$ cat src/rtl/conv_loop_counter.sv
// conv_loop_counter: three-level column/row/channel-group loop nest with start/busy/done handshake.
// Define CONV_LOOP_STRIDE_EN to replace the constant STRIDE with a runtime stride port.
module conv_loop_counter #(
  parameter int unsigned X_LAST = 14,
  parameter int unsigned Y_LAST = 14,
  parameter int unsigned U_LAST = 4,
  parameter int unsigned STRIDE = 1,
  parameter int unsigned XW     = 5,
  parameter int unsigned YW     = 5,
  parameter int unsigned UW     = 3
) (
  input  logic          clk,
  input  logic          rst,
  input  logic          start,
  input  logic          adv,
  input  logic          stall,
  input  logic          flush,
`ifdef CONV_LOOP_STRIDE_EN
  input  logic [1:0]    stride,
`endif
  output logic [XW-1:0] x,
  output logic [YW-1:0] y,
  output logic [UW-1:0] u,
  output logic          x_wrap,
  output logic          y_wrap,
  output logic          busy,
  output logic          done
);

  localparam int unsigned SW = XW + 1;

  typedef enum logic {
    ST_IDLE = 1'b0,
    ST_RUN  = 1'b1
  } state_e;

  state_e        state_q, state_d;
  logic [XW-1:0] x_q, x_d;
  logic [YW-1:0] y_q, y_d;
  logic [UW-1:0] u_q, u_d;
  logic          done_q, done_d;

  logic [SW-1:0] step;
  logic [SW-1:0] x_sum;
  logic          eff_adv;
  logic          x_over;
  logic          y_last;
  logic          u_last;
  logic          x_wrap_cond;

  // Column step; a runtime stride of 0 behaves as 1.
`ifdef CONV_LOOP_STRIDE_EN
  assign step = (stride == 2'd0) ? SW'(1) : SW'(stride);
`else
  assign step = SW'(STRIDE);
`endif

  // x + s is formed one bit wider than x so the overflow test cannot alias.
  assign eff_adv     = adv & (state_q == ST_RUN) & ~stall & ~flush;
  assign x_sum       = {1'b0, x_q} + step;
  assign x_over      = x_sum > SW'(X_LAST);
  assign y_last      = (y_q == YW'(Y_LAST));
  assign u_last      = (u_q == UW'(U_LAST));
  assign x_wrap_cond = eff_adv & x_over;

  assign x_wrap = x_wrap_cond | flush;
  assign y_wrap = x_wrap_cond & y_last;

  always_ff @(posedge clk) begin
    if (rst) begin
      state_q <= ST_IDLE;
      x_q     <= '0;
      y_q     <= '0;
      u_q     <= '0;
      done_q  <= 1'b0;
    end else begin
      state_q <= state_d;
      x_q     <= x_d;
      y_q     <= y_d;
      u_q     <= u_d;
      done_q  <= done_d;
    end
  end

  // Next state: flush beats stall, stall beats advance.
  always_comb begin
    state_d = state_q;
    x_d     = x_q;
    y_d     = y_q;
    u_d     = u_q;
    done_d  = 1'b0;

    if (flush) begin
      state_d = ST_IDLE;
      x_d     = '0;
      y_d     = '0;
      u_d     = '0;
    end else if (!stall) begin
      unique case (state_q)
        ST_IDLE: begin
          if (start) begin
            state_d = ST_RUN;
          end
        end
        ST_RUN: begin
          if (eff_adv) begin
            if (!x_over) begin
              x_d = x_sum[XW-1:0];
            end else begin
              x_d = '0;
              if (!y_last) begin
                y_d = y_q + YW'(1);
              end else begin
                y_d = '0;
                if (!u_last) begin
                  u_d = u_q + UW'(1);
                end else begin
                  u_d     = '0;
                  state_d = ST_IDLE;
                  done_d  = 1'b1;
                end
              end
            end
          end
        end
        default: begin
          state_d = ST_IDLE;
        end
      endcase
    end
  end

  assign x    = x_q;
  assign y    = y_q;
  assign u    = u_q;
  assign busy = (state_q == ST_RUN);
  assign done = done_q;

endmodule

$ cat config.mk
export PLATFORM = asap7
export DESIGN_NAME = conv_loop_counter
export DESIGN_NICKNAME = d
export VERILOG_FILES = /design/src/rtl/conv_loop_counter.sv
export SDC_FILE = /design/constraint.sdc
export NUM_CORES = 1
export LEC_CHECK = 0
export ABC_AREA = 1
export BUFFER_PORTS_ARGS = -buffer_cell BUFx2_ASAP7_75t_R
export CAP_MARGIN = 20
export CORE_ASPECT_RATIO = 0.8
export CORE_MARGIN = 1.2
export CORE_UTILIZATION = 49
export CORNER = BC
export CTS_BUF_LIST = BUFx16f_ASAP7_75t_R
export DETAILED_ROUTE_END_ITERATION = 7
export MAX_ROUTING_LAYER = M5
export PLACE_DENSITY = 0.85
export SLEW_MARGIN = 20
export SYNTH_ARGS = -nofsm -noshare
export SYNTH_HDL_FRONTEND = slang
export SYNTH_SLANG_ARGS = --single-unit
$ cat constraint.sdc
# times in ps, capacitances in fF
create_clock -name clk -period 159 [get_ports clk]
set_input_delay 23.85 -clock clk [delete_from_list [all_inputs] [get_ports clk]]
set_output_delay 23.85 -clock clk [all_outputs]
set_load 3 [all_outputs]
### After elaboration in Yosys (flattened, before gate mapping)

Cells that the tools add are included.

| storage, ports and cells | value |
|---|---|
| bits in registers | 15 |
| input bits | 6 |
| output and inout port bits | 17 |
| word-level logic and storage cells | 38 |

| cells by class | value |
|---|---|
| add/sub/neg operators | 3 |
| magnitude comparators | 1 |
| eq/ne operators | 2 |
| multiplexer cells | 10 |
| bitwise operators | 12 |
| reductions and logical operators | 5 |

Operator list:

| cell | number |
|---|---|
| $mux W5 | 2 |
| $reduce_or A7 Y1 | 1 |
| $add A5 B1 Y6 const B | 1 |
| $gt A6 B4 Y1 const B | 1 |
| $mux W1 | 6 |
| $not A1 Y1 | 6 |
| $add A5 B1 Y5 const B | 1 |
| $and A1 B1 Y1 | 5 |
| $eq A5 B4 Y1 const B | 1 |
| $reduce_and A5 Y1 | 1 |
| $reduce_and A4 Y1 | 1 |
| $add A3 B1 Y3 const B | 1 |
| $eq A3 B3 Y1 const B | 1 |
| $mux W3 | 1 |
| $reduce_and A3 Y1 | 1 |
| $pmux W1 S2 | 1 |
| $reduce_or A2 Y1 | 1 |
| $or A1 B1 Y1 | 1 |

### Logic depth before layout (Yosys ltp)

| logic depth | value |
|---|---|
| depth in word-level cells | 6 |
| gate-level depth with buffers | 7 |
| gate-level depth less buffers | 7 |

### Least setup slack after synthesis

Ideal clock, no wire load.

| timing | value |
|---|---|
| path type | register to register |
| start | reg y_q[1], in the netlist y[1] |
| end | reg done_q, in the netlist done |
| library setup time | 15.2 ps |
| arrival time | 142.5 ps |
| data required time | 143.8 ps |
| path slack | 1.3 ps |
| stages on the path, launching flop included | 7 |
| buffers on the path | 0 |
| period minus slack after synthesis | 157.7 ps |
| path through | DFFHQNx1 -> INVx4 -> NAND2x2 -> NOR2x2 -> INVx2 -> NOR2x2 -> AND3x2 |

| on the way | value |
|---|---|
| word-level cells in the longest chain between the ends | 3 |

Ends and longest elaborated chain:

| what | line | source |
|---|---|---|
| start: declaration | 39 | `logic [YW-1:0] y_q, y_d;` |
| start signal: assignment | 79 | `y_q <= y_d;` |
| $eq A5 B4 Y1 | 62 | `assign y_last = (y_q == YW'(Y_LAST));` |
| $not A1 Y1 (no line) | n/a |  |
| $reduce_or A7 Y1 (no line) | n/a |  |
| end signal: assignment | 81 | `done_q <= done_d;` |
| end: declaration | 41 | `logic done_q, done_d;` |

Every way passes these cells.
A chain may end at the register's enable or synchronous reset.

### Final worst setup path

| timing | value |
|---|---|
| start | reg x_q[1], in the netlist x[1] |
| end | out y_wrap |

| on the way | value |
|---|---|
| word-level cells in the longest chain between the ends | 4 |

Ends and longest elaborated chain:

| what | line | source |
|---|---|---|
| start: declaration | 38 | `logic [XW-1:0] x_q, x_d;` |
| start signal: assignment | 72 | `x_q <= '0;` |
| start signal: assignment | 78 | `x_q <= x_d;` |
| $add A5 B1 Y6 | 60 | `assign x_sum = {1'b0, x_q} + step;` |
| $gt A6 B4 Y1 | 61 | `assign x_over = x_sum > SW'(X_LAST);` |
| $and A1 B1 Y1 | 64 | `assign x_wrap_cond = eff_adv & x_over;` |
| $and A1 B1 Y1 | 67 | `assign y_wrap = x_wrap_cond & y_last;` |
| end: declaration | 25 | `output logic y_wrap,` |

Every way passes these cells.

==> impl_summary.txt <==
----------------------------------------------------
[CTS]
  Source-to-sink clock delay at the later pin of the worst-skew pair ... 28 ps
  Post-cts hold buffer count ... 0
  Clock sink count ... 14
  Clock buffers created by TritonCTS ... 3
  Clock root buffer ... BUFx16f_ASAP7_75t_R
  Number of levels in the clock H-tree ... 1
  Clock tree from TritonCTS ... built
  Clock slew at reported path FFs ... 7 ps
  Worst-case clock buffer depth ... 2

[STA]
  Setup repair after global routing missed its margin ... true
  Hold Fails Final Rpt ... 0
  Min setup slack post-route ... -9.97 ps
  Final setup violation count ... 2
  Post-layout min period ... 169 ps
  Rel. slew slack ... 86.4%
  Share of the clock period used by the worst path after layout ... 106%
  Final-report max-slew violation count ... 0
  Worst Tran Pin Value ... 43.7 ps
  Fmax ... 5920 MHz
  Fin Clk Skew ... 1.15 ps

[Critical path]
  Crit. Startpoint ... x[1]
  Capture point of the worst path ... y_wrap
  Reg-to-Reg Start ... busy
  Endpoint arrival time on the critical path ... 145 ps
  Category of cells accounting for the largest share of critical-path delay ... simple AND/OR/NAND/NOR gates
  Worst path required time ... 135 ps
  Cell at the slowest stage of the critical path ... DFFHQNx1_ASAP7_75t_R
  Crit Path Class ... reg -> out
  Crit-path cells ... NOR2x2, NAND2x2, INVx3, NAND2x2, NOR2x2, BUFx6f
  Worst reg2reg path endpoint ... x[0]
  Biggest fanout along the worst timing path ... 3
  Buffering stage count on the worst path with inverters included ... 2
  Worst Setup Start Kind ... register
  Instance count on the critical path ... 6
  Worst setup EP type ... output port
  Biggest cell delay along the critical path ... 43 ps
  Register-to-register path setup slack ... 8 ps
  Count of cells along the worst register-to-register path ... 6

[Finish]
  Share of layout cells above drive strength 1 ... 45.7%
  Layout net count ... 159
  Count of filler cells inserted in the layout ... 119
  Synthesis-to-layout area growth ... 37.1%
  Number of standard cells in the layout, taps in and fillers out ... 183
  Antenna cell count ... 0
  Most common cell after layout, fill and taps aside ... BUFx2_ASAP7_75t_R
  Leading cell types in the layout, fill and taps excluded ... BUFx2_ASAP7_75t_R (19), NAND2x1_ASAP7_75t_R (17), BUFx3_ASAP7_75t_R (17), INVx1_ASAP7_75t_R (15), DFFHQNx1_ASAP7_75t_R (13)

[Place]
  Number of cells after detailed placement ... 169
  Detail Placement HPWL ... 193 um
  Placer congestion estimate ... 0.543
  Number of port buffers ... 21

[Synth]
  Largest area contributor in the netlist ... DFFHQNx1_ASAP7_75t_R
  Number of nets produced by synthesis ... 116
  Synth warnings ... 1
  Avg Inst Size Synth ... 0.125 um2
  Mapped cell area ... 13.7 um2
  Register area share after synthesis ... 29.8%
  Proportion of netlist area held by the largest area contributor ... 29.8%
  Library cells used by synthesis ... 23
  Cell types occupying the most area after synthesis ... DFFHQNx1_ASAP7_75t_R (30%), NAND2x1_ASAP7_75t_R (11%), AOI21x1_ASAP7_75t_R (7.7%)
  Cell count after synthesis ... 110
  Number of register bits inferred by synthesis ... 14

[Floorplanning]
  Starting density of the core ... 54.5%
  Die Ht ... 7.13 um
  I/O pin count ... 23
  Die Footprint ... 59.3 um2
  Die Wd ... 8.32 um
  Core region area ... 25.2 um2
  Standard-cell row count ... 16

[Job]
  Max Cap Viol ... 0

[Worst hold path]
  Worst Hold Class ... in -> reg

[Power and ir drop]
  Switching portion of total power ... 18.1%
  Clock share of power ... 59.3%
  Static leakage ... 12.8 nW
  Switching component of the power ... 69.8 uW
  Peak supply drop ... 12.9 mV
  Power per cell area ... 20500 mW/mm2
  Cell internal pwr ... 315 uW
  Share of power burned in combinational logic ... 5.5%
  Sequential Power Share ... 35.2%
  Power consumption ... 385 uW

[Drt]
  Remaining antenna violation count ... 0
  Vias after detailed routing ... 991
  Number of violations reported at the end of detailed-routing iteration 0 ... 5
  DR WL/cell ... 1.38 um
  Iteration count of the initial detailed-routing pass ... 2
  Final WL ... 252 um
  Vias per cell ... 5.42
  DRC ... 0

[Global route]
  Wire length of the first global-routing pass ... 415 um
  Pin count of the biggest net entering global routing ... 10
  GR Overflow Total ... 0
  Vias in the first global route ... 929
  Total global routing track utilization ... 7.32%

[Outcome]
  Status ... finished with violations
  Failing checks ... setup timing

----------------------------------------------------
## metrics by stage
| stage | setup slack [ps] | utilization [%] | hold WS [ps] | area [um2] | setup TNS (ps) |
|---|---|---|---|---|---|
| finish | -9.97 | 74.7 | 4.58 | 18.8 | -14.9 |
| global route | -13.7 | 74.7 | 4.51 | 18.8 | -22.3 |
| CTS | -11.8 | 72.6 | 4.18 | 18.3 | -17.6 |
| detailed placement | 4.05 | 66.4 | 33.1 | 16.7 | 0 |
| global placement | 7.16 | 66.4 | 32.8 | 16.7 | 0 |
| floorplan | 1.32 | - | 19.1 | 13.7 | 0 |
## worst min-delay path by stage
stage / startpoint / cells past startpoint / to / slack [ps]
floorplan: rst / 1 / x[3] / 19
global placement: rst / 2 / x[3] / 33
detailed placement: rst / 2 / x[3] / 33
CTS: rst / 2 / x[3] / 4
global route: rst / 2 / x[3] / 5
finish: rst / 2 / x[3] / 5
## Yosys cell counts (all sizes together)
| cell type | count |
|---|---|
| NAND2 | 23 |
| INV | 22 |
| NOR2 | 15 |
| DFFHQN | 14 |
| AOI21 | 9 |
| AND3 | 6 |
| NAND3 | 6 |
| OAI21 | 4 |
| XOR2 | 3 |
| AO21 | 1 |
| AOI211 | 1 |
| BUF | 1 |
| NOR3 | 1 |
| OA21 | 1 |
| OR3 | 1 |
| TIELO | 1 |
| XNOR2 | 1 |
## layout make-up
cell class | count | area [um2] | area share, %
Multi-Input combinational cell | 73 | 8.46 | 45.0
Sequential cell | 14 | 4.10 | 21.8
Timing Repair Buffer | 38 | 3.16 | 16.8
Inverter | 22 | 1.15 | 6.12
Clock buffer | 3 | 0.962 | 5.12
Tap cell | 32 | 0.933 | 4.96
Tie cell | 1 | 0.0437 | 0.233
## power by group through the flow
| stage | Clock (mW) | Combinational [mW] | Sequential (mW) |
|---|---|---|---|
| 6_report | 0.228 | 0.0211 | 0.135 |
| 5_1_grt | 0.234 | 0.0220 | 0.135 |
| 3_5_place_dp | 0 | 0.0189 | 0.138 |
| 3_3_place_gp | 0 | 0.0188 | 0.138 |
| 4_1_cts | 0.230 | 0.0210 | 0.135 |
| 2_1_floorplan | 0 | 0.0133 | 0.138 |
## what timing repair did
| action | in CTS | in global routing |
|---|---|---|
| cloned | 0 | 1 |
| setup buffers | 5 | 6 |
| endpoints found under the setup margin | 2 | 13 |
| resized for setup | 5 | 0 |
| pin swaps | 4 | 5 |
| hold endpoints to repair | 0 | 0 |
## state kept, by name (all words and copies together), names as in the netlist
register,cells
done,1
y,5
u,3
x,4
busy,1
## logic make-up (layout without fill, tap and decap cells)
kind of cell / Yosys count / in the layout / synth area share [%]
AOI/OAI and AO/OA: 16 / 16 / 13.7
xor gates and xnor gates: 4 / 4 / 4.68
buffers and inverters: 23 / 63 / 8.93
DFF: 14 / 14 / 29.8
other: 1 / 1 / 0.319
and+or+nand+nor: 52 / 53 / 42.6
## per-layer routing
layer | up-vias | routed length (um) | share of wire (%) | track usage (%)
M7 | - | 0 | 0 | -
M6 | 0 | 0 | 0 | -
M5 | 0 | 10 | 4.0 | 2.29
M4 | 12 | 22 | 8.7 | 2.60
M3 | 49 | 115 | 46 | 9.85
M2 | 511 | 104 | 41 | 12.9
M1 | 419 | - | - | -
(Power assumes the default switching activity.)
